`src/rtl/serial_pkg.sv`:
```
// Shared constants for the serial framing receiver: FSM state encoding and line levels.
package serial_pkg;

   localparam logic [1:0] ST_IDLE = 2'd0;
   localparam logic [1:0] ST_DATA = 2'd1;
   localparam logic [1:0] ST_STOP = 2'd2;

   localparam logic START_BIT = 1'b0;
   localparam logic STOP_BIT  = 1'b1;

endpackage

```
`src/rtl/sipo_shift_reg.sv`:
```
// Serial-in parallel-out right-shift register: new bits enter at the MSB, so the first bit
// received ends up in the LSB after WIDTH shifts.
module sipo_shift_reg #(
   parameter int unsigned WIDTH = 8
) (
   input  logic             clk,
   input  logic             clear_i,
   input  logic             shift_en_i,
   input  logic             data_i,
   output logic [WIDTH-1:0] q_o
);

   logic [WIDTH-1:0] q_q;
   logic [WIDTH-1:0] q_d;

   generate
      if (WIDTH == 1) begin : g_single
         assign q_d = data_i;
      end else begin : g_multi
         assign q_d = {data_i, q_q[WIDTH-1:1]};
      end
   endgenerate

   always_ff @(posedge clk) begin
      if (clear_i) begin
         q_q <= '0;
      end else if (shift_en_i) begin
         q_q <= q_d;
      end
   end

   assign q_o = q_q;

endmodule

```
`src/rtl/serial_frame_rx.sv`:
```
// Frames a strobed serial bit stream (start 0, WIDTH data bits LSB-first, stop 1) into words,
// pulsing data_valid on a good stop bit and frame_err on a bad one.
module serial_frame_rx
   import serial_pkg::*;
#(
   parameter int unsigned WIDTH = 8
) (
   input  logic             clk,
   input  logic             rst,
   input  logic             bit_en,
   input  logic             serial_in,
   output logic [WIDTH-1:0] data_out,
   output logic             data_valid,
   output logic             frame_err,
   output logic             busy
);

   localparam int unsigned CntW = (WIDTH > 1) ? $clog2(WIDTH) : 1;
   localparam logic [CntW-1:0] LastCnt = CntW'(WIDTH - 1);

   logic [1:0]       state_q, state_d;
   logic [CntW-1:0]  cnt_q, cnt_d;
   logic [WIDTH-1:0] data_out_q, data_out_d;
   logic             valid_q, valid_d;
   logic             err_q, err_d;
   logic             busy_q;
   logic             shift_en;
   logic [WIDTH-1:0] shift_word;

   sipo_shift_reg #(
      .WIDTH (WIDTH)
   ) u_sipo (
      .clk        (clk),
      .clear_i    (rst),
      .shift_en_i (shift_en),
      .data_i     (serial_in),
      .q_o        (shift_word)
   );

   always_comb begin
      state_d    = state_q;
      cnt_d      = cnt_q;
      data_out_d = data_out_q;
      valid_d    = 1'b0;
      err_d      = 1'b0;
      shift_en   = 1'b0;
      if (bit_en) begin
         case (state_q)
            ST_IDLE: begin
               if (serial_in == START_BIT) begin
                  state_d = ST_DATA;
                  cnt_d   = '0;
               end
            end
            ST_DATA: begin
               shift_en = 1'b1;
               if (cnt_q == LastCnt) begin
                  state_d = ST_STOP;
                  cnt_d   = '0;
               end else begin
                  cnt_d = cnt_q + CntW'(1);
               end
            end
            ST_STOP: begin
               // A 0 here is only an error, never a new start bit.
               state_d = ST_IDLE;
               if (serial_in == STOP_BIT) begin
                  data_out_d = shift_word;
                  valid_d    = 1'b1;
               end else begin
                  err_d = 1'b1;
               end
            end
            default: begin
               state_d = ST_IDLE;
               cnt_d   = '0;
            end
         endcase
      end
   end

   always_ff @(posedge clk) begin
      if (rst) begin
         state_q    <= ST_IDLE;
         cnt_q      <= '0;
         data_out_q <= '0;
         valid_q    <= 1'b0;
         err_q      <= 1'b0;
         busy_q     <= 1'b0;
      end else begin
         state_q    <= state_d;
         cnt_q      <= cnt_d;
         data_out_q <= data_out_d;
         valid_q    <= valid_d;
         err_q      <= err_d;
         busy_q     <= (state_d != ST_IDLE);
      end
   end

   assign data_out   = data_out_q;
   assign data_valid = valid_q;
   assign frame_err  = err_q;
   assign busy       = busy_q;

endmodule

```
`config.mk`:
```
export PLATFORM = asap7
export DESIGN_NAME = serial_frame_rx
export DESIGN_NICKNAME = d
export VERILOG_FILES = /design/src/rtl/serial_pkg.sv /design/src/rtl/sipo_shift_reg.sv /design/src/rtl/serial_frame_rx.sv
export SDC_FILE = /design/constraint.sdc
export NUM_CORES = 1
export LEC_CHECK = 0
export BUFFER_PORTS_ARGS = -buffer_cell BUFx2_ASAP7_75t_R
export CAP_MARGIN = 15
export CORE_AREA = 2 2 7.6 7.8
export CORNER = TC
export CTS_BUF_LIST = BUFx8_ASAP7_75t_R
export DETAILED_ROUTE_END_ITERATION = 7
export DIE_AREA = 0 0 9.6 9.8
export PLACE_DENSITY = 0.8
export SYNTH_ARGS = -nofsm -noshare
export SYNTH_HDL_FRONTEND = slang
export SYNTH_SLANG_ARGS = --single-unit
```
`constraint.sdc`:
```
# times in ps, capacitances in fF
create_clock -name clk -period 325 [get_ports clk]
set_clock_uncertainty 15 [all_clocks]
set_input_delay 48.75 -clock clk [delete_from_list [all_inputs] [get_ports clk]]
set_output_delay 48.75 -clock clk [all_outputs]
set_load 2 [all_outputs]
```
### Word level (Yosys, flattened, before mapping)

Index checks and enable logic that the tools add are counted.

* add/subtract/negate cells: 1
* eq/ne operators: 4
* multiplexer cells: 11
* bitwise operators: 2
* reduce and logical (&&, ||, !) cells: 5

Operators with widths (count)
* 3-bit one-hot mux with 3 select lines: 1
* 2-bit 2-to-1 mux: 3
* 3-bit 2-to-1 mux: 2
* 3-bit AND reduction: 2
* 1-bit 2-to-1 mux: 4
* 2-bit one-hot mux with 2 select lines: 1
* 3-bit by 1-bit adder with 3-bit output, second input constant: 1
* 3-bit == test, second input constant: 1
* 3-bit OR reduction: 1
* 2-bit by 1-bit == test with 1-bit output, second input constant: 1
* 2-bit == test, second input constant: 1
* 2-bit zero test: 1
* 2-bit inequality test, second input constant: 1
* 1-bit inverter: 2
* 2-bit nonzero test: 1

* flip-flop bits (word level): 24
* output and inout port bits: 11
* word-level logic and storage cells: 30

### Logic depth before layout (Yosys ltp)

Gate-level depths: netlist of the first run.

* depth in word-level cells: 5
* mapped depth: 6
* depth with buffers taken out: 4

### By module

Synthesis of the first run repeated with hierarchy kept, for this count alone.

* cells, all modules: 116
* area total of the unflattened synthesis: 15.192 µm²

By module, submodules not included
* serial_frame_rx: instances 1, cells an instance 80, area an instance 10.468 µm²
* sipo_shift_reg: instances 1, cells an instance 36, area an instance 4.724 µm²

### Least setup slack after synthesis of the first run

Ideal clock, no wire load.

* path type: reg2reg
* from: reg state_q[1]
* to: reg data_out_q[1], in the netlist data_out[1]
* setup time: 6.8 ps
* arrival time: 203.3 ps
* data required time: 303.2 ps
* slack: 99.9 ps
* stages on the path, launching flop included: 7
* buffers on the path: 2
* path through: DFFHQNx1 -> INVx3 -> AND4x1 -> BUFx6f -> BUFx12f -> NAND2x1 -> OA211x2

* cells in the longest elaborated chain, start to end: 2

RTL lines
* start: declaration: RTL line serial_frame_rx.sv:21 `logic [1:0] state_q, state_d;`
* start signal: assignment: RTL line serial_frame_rx.sv:91 `state_q <= state_d;`
* 2-bit == test: RTL line serial_frame_rx.sv:48 `case (state_q)`
* 3-bit AND reduction (no line)
* end signal: assignment: RTL line serial_frame_rx.sv:93 `data_out_q <= data_out_d;`
* end: declaration: RTL line serial_frame_rx.sv:23 `logic [WIDTH-1:0] data_out_q, data_out_d;`

No other way between the ends.
A chain may end at the register's enable or synchronous reset.

### Worst setup path in the final report of the first run

* from: reg state_q[1]
* to: reg data_out_q[2], in the netlist data_out[2]

Same word-level chain as after synthesis.

==> results of run 1 <==
-- cell families after synthesis --
family          share of synthesized area
buf+inv                            0.1160
flops                              0.4757
simple gates                       0.2061
compound gates                     0.2022
-- Yosys cell counts --
cell / number / area (sq um)
DFFHQNx1: 24 / 6.998
OA21x2: 4 / 0.4082
AND3x1: 3 / 0.2624
INVx1: 20 / 0.8748
AND5x1: 1 / 0.1166
BUFx6f: 1 / 0.1458
OR2x2: 1 / 0.08748
BUFx2: 4 / 0.2916
AOI211x1: 1 / 0.1750
INVx3: 1 / 0.07290
OA211x2: 18 / 2.100
AOI21x1: 1 / 0.1166
NOR3x1: 1 / 0.1604
NAND2x1: 17 / 1.487
BUFx12f: 1 / 0.2624
AND4x1: 2 / 0.2041
AO21x1: 2 / 0.1750
AND2x2: 2 / 0.1750
NOR2x1: 1 / 0.08748
OR4x1: 1 / 0.1021
OR3x1: 4 / 0.3499
INVx2: 1 / 0.05832
-- path summary, 6_finish.rpt --
path / cells past startpoint / slack (ps) / start / to
worst max register to register: 4 / 66 / state_q[1] / data_out[2]
worst min-delay path: 2 / 4 / rst / busy
worst min register to register: 1 / 43 / cnt_q[2] / cnt_q[2]
worst max-delay path: 4 / 66 / state_q[1] / data_out[2]
-- metal layers --
metal / global-route usage / up-vias
M1: - / 389
M2: 0.05926 / 458
M3: 0.04898 / 42
M4: 0.01544 / 10
M5: 0.008967 / 0
M6: 0 / 0
M7: 0 / -
-- layout make-up --
type / instances / area [sq um] / area share
Sequential cell: 24 / 6.998 / 0.4185
Multi-Input combinational cell: 59 / 6.007 / 0.3592
Tap cell: 40 / 1.166 / 0.06975
Timing Repair Buffer: 14 / 1.021 / 0.06103
Inverter: 22 / 1.006 / 0.06016
Clock buffer: 3 / 0.5249 / 0.03139
-- through the flow --
step	instances	power [W]	area (sq um)	setup WS, ps	hold slack (ps)
floorplan	111	0.0001075	14.71	99.90	28.46
global placement	159	0.0001094	16.20	68.57	42.25
detailed placement	159	0.0001096	16.20	63.41	43.18
CTS	162	0.0001638	16.72	67.57	4.101
global route	162	0.0001672	16.72	56.84	3.827
finish	162	0.0001629	16.72	65.66	4.181
-- power by group --
part | leakage [nW] | switching, W | internal [W]
Sequential | 5.30 | 0.00000245 | 0.0000913
Clock | 0.716 | 0.0000246 | 0.0000316
Combinational | 9.24 | 0.00000708 | 0.00000586
Total | 15.3 | 0.0000341 | 0.000129
-- state kept, by name, indices dropped and copies added (netlist names) --
name,flops
cnt_q,3
frame_err,1
data_valid,1
u_sipo.q_o,8
busy,1
data_out,8
state_q,2
-- cell usage in the layout, fill, tap and decap left out --
cell type	n
AOI211x1	1
AND2x2	2
INVx2	1
DFFHQNx1	24
OA21x2	4
AOI21x1	1
NAND2x1	17
INVx3	1
BUFx2	14
NOR3x1	1
BUFx8	3
AND4x1	2
AND5x1	1
INVx1	20
OA211x2	18
AO21x1	2
OR2x2	1
OR3x1	4
OR4x1	1
AND3x1	3
NOR2x1	1
-- critical path: cells and delay by family, from the launching register on --
kind | cells | cell delay [ps]
AND/OR/NAND/NOR | 2 | 101
flip-flops | 1 | 76
AO/OA/AOI/OAI | 1 | 40
buffers and inverters | 1 | 19
==> impl_metrics.json, run 1 <==
{
  "status": "completed",
  "seq_area_frac_synth": 0.4757,
  "ys_seq_elements": 24,
  "place.port_buffers": 14,
  "place_congestion": 0.4763,
  "ctsResizeCount": 0,
  "powerDensity_nw_per_um2": 9738,
  "cts_tree": "done",
  "grt_max_degree": 22,
  "drc": 0,
  "clock.fmax_mhz": 3856,
  "synth.distinct_cells": 22,
  "hold_class": "input pin to flip-flop",
  "setup_viol": 0,
  "antenna_left": 0,
  "maxSlewViolCount": 0,
  "gr-usage-all-layers": 0.02698,
  "drt-wirelength-per-cell_um": 1.265,
  "worstSetupStartpointType": "flip-flop",
  "period_minus_slack_ps": 259.3,
  "clock_latency_ps": 45,
  "wl_m4_um": 18,
  "numCtsBuffers": 3,
  "diodes": 0,
  "required_ps": 350,
  "ctsHoldBuffers": 0,
  "cts.sinks": 24,
  "dieWidth_um": 9.600,
  "postCtsSetupBuffers": 0,
  "rsz0062_at_grt": "no",
  "maxCapViolCount": 0,
  "hold_violations": 0,
  "fp-row-count": 20,
  "syn_area_per_cell_sq_um": 0.1325,
  "drt-total-wl_um": 205,
  "endpoint_kind": "flip-flop",
  "syn_to_final_growth_pct": 13.68,
  "vias_per_cell": 5.549,
  "root_buffer": "BUFx8",
  "worstMarginPinSlew_ps": 133.6,
  "post-route-period-util": 0.7980,
  "worstPathArrival_ps": 284,
  "p_leak_nw": 15.26,
  "die_area_sq_um": 94.08,
  "grt_pass1_vias": 821,
  "drt_iter0_markers": 33,
  "die-height_um": 9.800,
  "clk_pin_slew_worst_paths_ps": 15,
  "setup_tns_ps": 0,
  "crit_chain": "INVx3 > AND4x1 > NAND2x1 > OA211x2",
  "critPathMaxStageDelay_ps": 84,
  "ios": 15,
  "clock_path_buffers": 2,
  "overflow": 0,
  "slew_headroom": 0.5826,
  "critical_path_class": "flip-flop to flip-flop",
  "wl_m3_um": 91,
  "htreeDepth": 1,
  "fillers": 155,
  "highest_layer": "M5",
  "drive_above_1_share": 0.3607,
  "start_util": 0.4946,
  "wl_m2_um": 90,
  "ir_worst_vdd_uv": 6214,
  "final_util": 0.5623,
  "cp_slowest_cell": "AND4x1",
  "core-area_sq_um": 29.74,
  "synth_nets": 115,
  "syn_area_sq_um": 14.71,
  "detailedPlacementHpwl_um": 159.5,
  "firstDrtPassIters": 2,
  "syn_inst": 111,
  "grt_pass1_wl_um": 340,
  "via_count": 899,
  "synth_warnings": 1,
  "cp_max_fo": 17,
  "final_nets": 128
}
Power figures use the tool's default switching activity.
==> run 2, diff against run 1 <==
==> constraint.sdc (replaced) <==
# times in ps, capacitances in fF
create_clock -name clk -period 240 [get_ports clk]
set_clock_uncertainty 15 [all_clocks]
set_input_delay 36 -clock clk [delete_from_list [all_inputs] [get_ports clk]]
set_output_delay 36 -clock clk [all_outputs]
set_load 2 [all_outputs]
==> impl_metrics.json, run 2 (synthesized netlist as in run 1, its figures left out) <==
{
  "status": "completed",
  "worstPathArrival_ps": 241,
  "slew_headroom": 0.7610,
  "whs_ps": 5.888,
  "clock.fmax_mhz": 4633,
  "ir_worst_vdd_uv": 6379,
  "start_util": 0.4946,
  "p_leak_nw": 16.33,
  "cp_max_fo": 7,
  "diodes": 0,
  "hold_violations": 0,
  "setup_tns_ps": 0,
  "grt_pass1_vias": 873,
  "p_comb_frac": 0.086,
  "clkPwrFrac": 0.342,
  "layout.cells.most_common_list": "24 x DFFHQNx1, 20 x INVx1, 18 x OA211x2, 17 x NAND2x1, 15 x BUFx2",
  "worstMarginPinSlew_ps": 76.48,
  "drt-total-wl_um": 203,
  "numCtsBuffers": 3,
  "htreeDepth": 1,
  "p_int_w": 0.0001756,
  "place.port_buffers": 14,
  "overflow": 0,
  "p_sw_frac": 0.2086,
  "endpoint_kind": "flip-flop",
  "cts_tree": "done",
  "via_count": 892,
  "die-height_um": 9.800,
  "critical_path_class": "flip-flop to flip-flop",
  "postCtsSetupBuffers": 0,
  "root_buffer": "BUFx8",
  "gr-usage-all-layers": 0.02840,
  "die_area_sq_um": 94.08,
  "drive_above_1_share": 0.3906,
  "final_nets": 134,
  "ios": 15,
  "worstSetupStartpointType": "flip-flop",
  "powerDensity_nw_per_um2": 12830,
  "final_common_cell": "DFFHQNx1",
  "final_cells": 168,
  "ctsResizeCount": 0,
  "post-route-period-util": 0.8993,
  "drc": 0,
  "place_congestion": 0.4898,
  "p_switching_w": 0.00004630,
  "syn_to_final_growth_pct": 17.54,
  "firstDrtPassIters": 2,
  "period_minus_slack_ps": 215.8,
  "maxCapViolCount": 0,
  "grt_pass1_wl_um": 357,
  "dieWidth_um": 9.600,
  "p_seq_frac": 0.572,
  "drt_iter0_markers": 24,
  "vias_per_cell": 5.310,
  "rsz0062_at_grt": "no",
  "detailedPlacementHpwl_um": 160.8,
  "clk_pin_slew_worst_paths_ps": 16,
  "ctsHoldBuffers": 1,
  "drt-wirelength-per-cell_um": 1.208,
  "required_ps": 265,
  "maxSlewViolCount": 0,
  "fp-row-count": 20,
  "antenna_left": 0,
  "clock_latency_ps": 45,
  "place_inst": 164,
  "cts.sinks": 24,
  "grt_max_degree": 20,
  "core-area_sq_um": 29.74,
  "setup_viol": 0,
  "clock_path_buffers": 2,
  "final_util": 0.5814,
  "hold_class": "input pin to flip-flop"
}
-- run 2: final timing paths --
kind | slack, ps | from | depth (start not counted) | end
setup / recovery | 24 | state_q[0] | 5 | u_sipo.q_o[3]
hold / removal | 6 | rst | 3 | busy
hold reg to reg | 44 | cnt_q[2] | 1 | cnt_q[2]
setup reg to reg | 24 | state_q[0] | 5 | u_sipo.q_o[3]
-- run 2: power by group through the flow --
stage / clock network (W) / registers [W] / logic [W]
after global placement: 0 / 0.000131 / 0.0000187
final: 0.0000758 / 0.000127 / 0.0000191
after CTS: 0.0000768 / 0.000127 / 0.0000192
after detailed placement: 0 / 0.000131 / 0.0000188
after global routing: 0.0000805 / 0.000127 / 0.0000201
after floorplan: 0 / 0.000130 / 0.0000151
-- run 2: area by class of cell --
class | count | area, sq um
inverter | 22 | 1.006
fill | 167 | 12.45
tap | 40 | 1.166
timing repair buffer | 20 | 1.589
multi-input combinational | 59 | 6.007
sequential | 24 | 6.998
clock buffer | 3 | 0.5249
-- run 2: through the flow --
stage / power [W] / setup WS (ps) / cell area [sq um]
after CTS: 0.0002230 / 24.65 / 17.29
final: 0.0002219 / 24.17 / 17.29
after detailed placement: 0.0001497 / 19.10 / 16.69
after global routing: 0.0002277 / 15.17 / 17.29
after global placement: 0.0001494 / 20.69 / 16.69
after floorplan: 0.0001456 / 14.90 / 14.71
-- run 2: critical path, cell delays in order, from the launching register on --
cell      delay, ps
DFFHQNx1         66
INVx1            20
AND3x1           35
BUFx3            29
NAND2x1          10
OA211x2          35
-- run 2: metal layers --
metal | part of all wire | vias to the layer above | wire length [um] | global-route usage
M3 | 0.46 | 26 | 93 | 0.05312
M1 | - | 401 | - | -
M7 | 0 | - | 0 | 0
M5 | 0.020 | 0 | 4 | 0.008967
M6 | 0 | 0 | 0 | 0
M4 | 0.069 | 10 | 14 | 0.01588
M2 | 0.45 | 455 | 91 | 0.06124
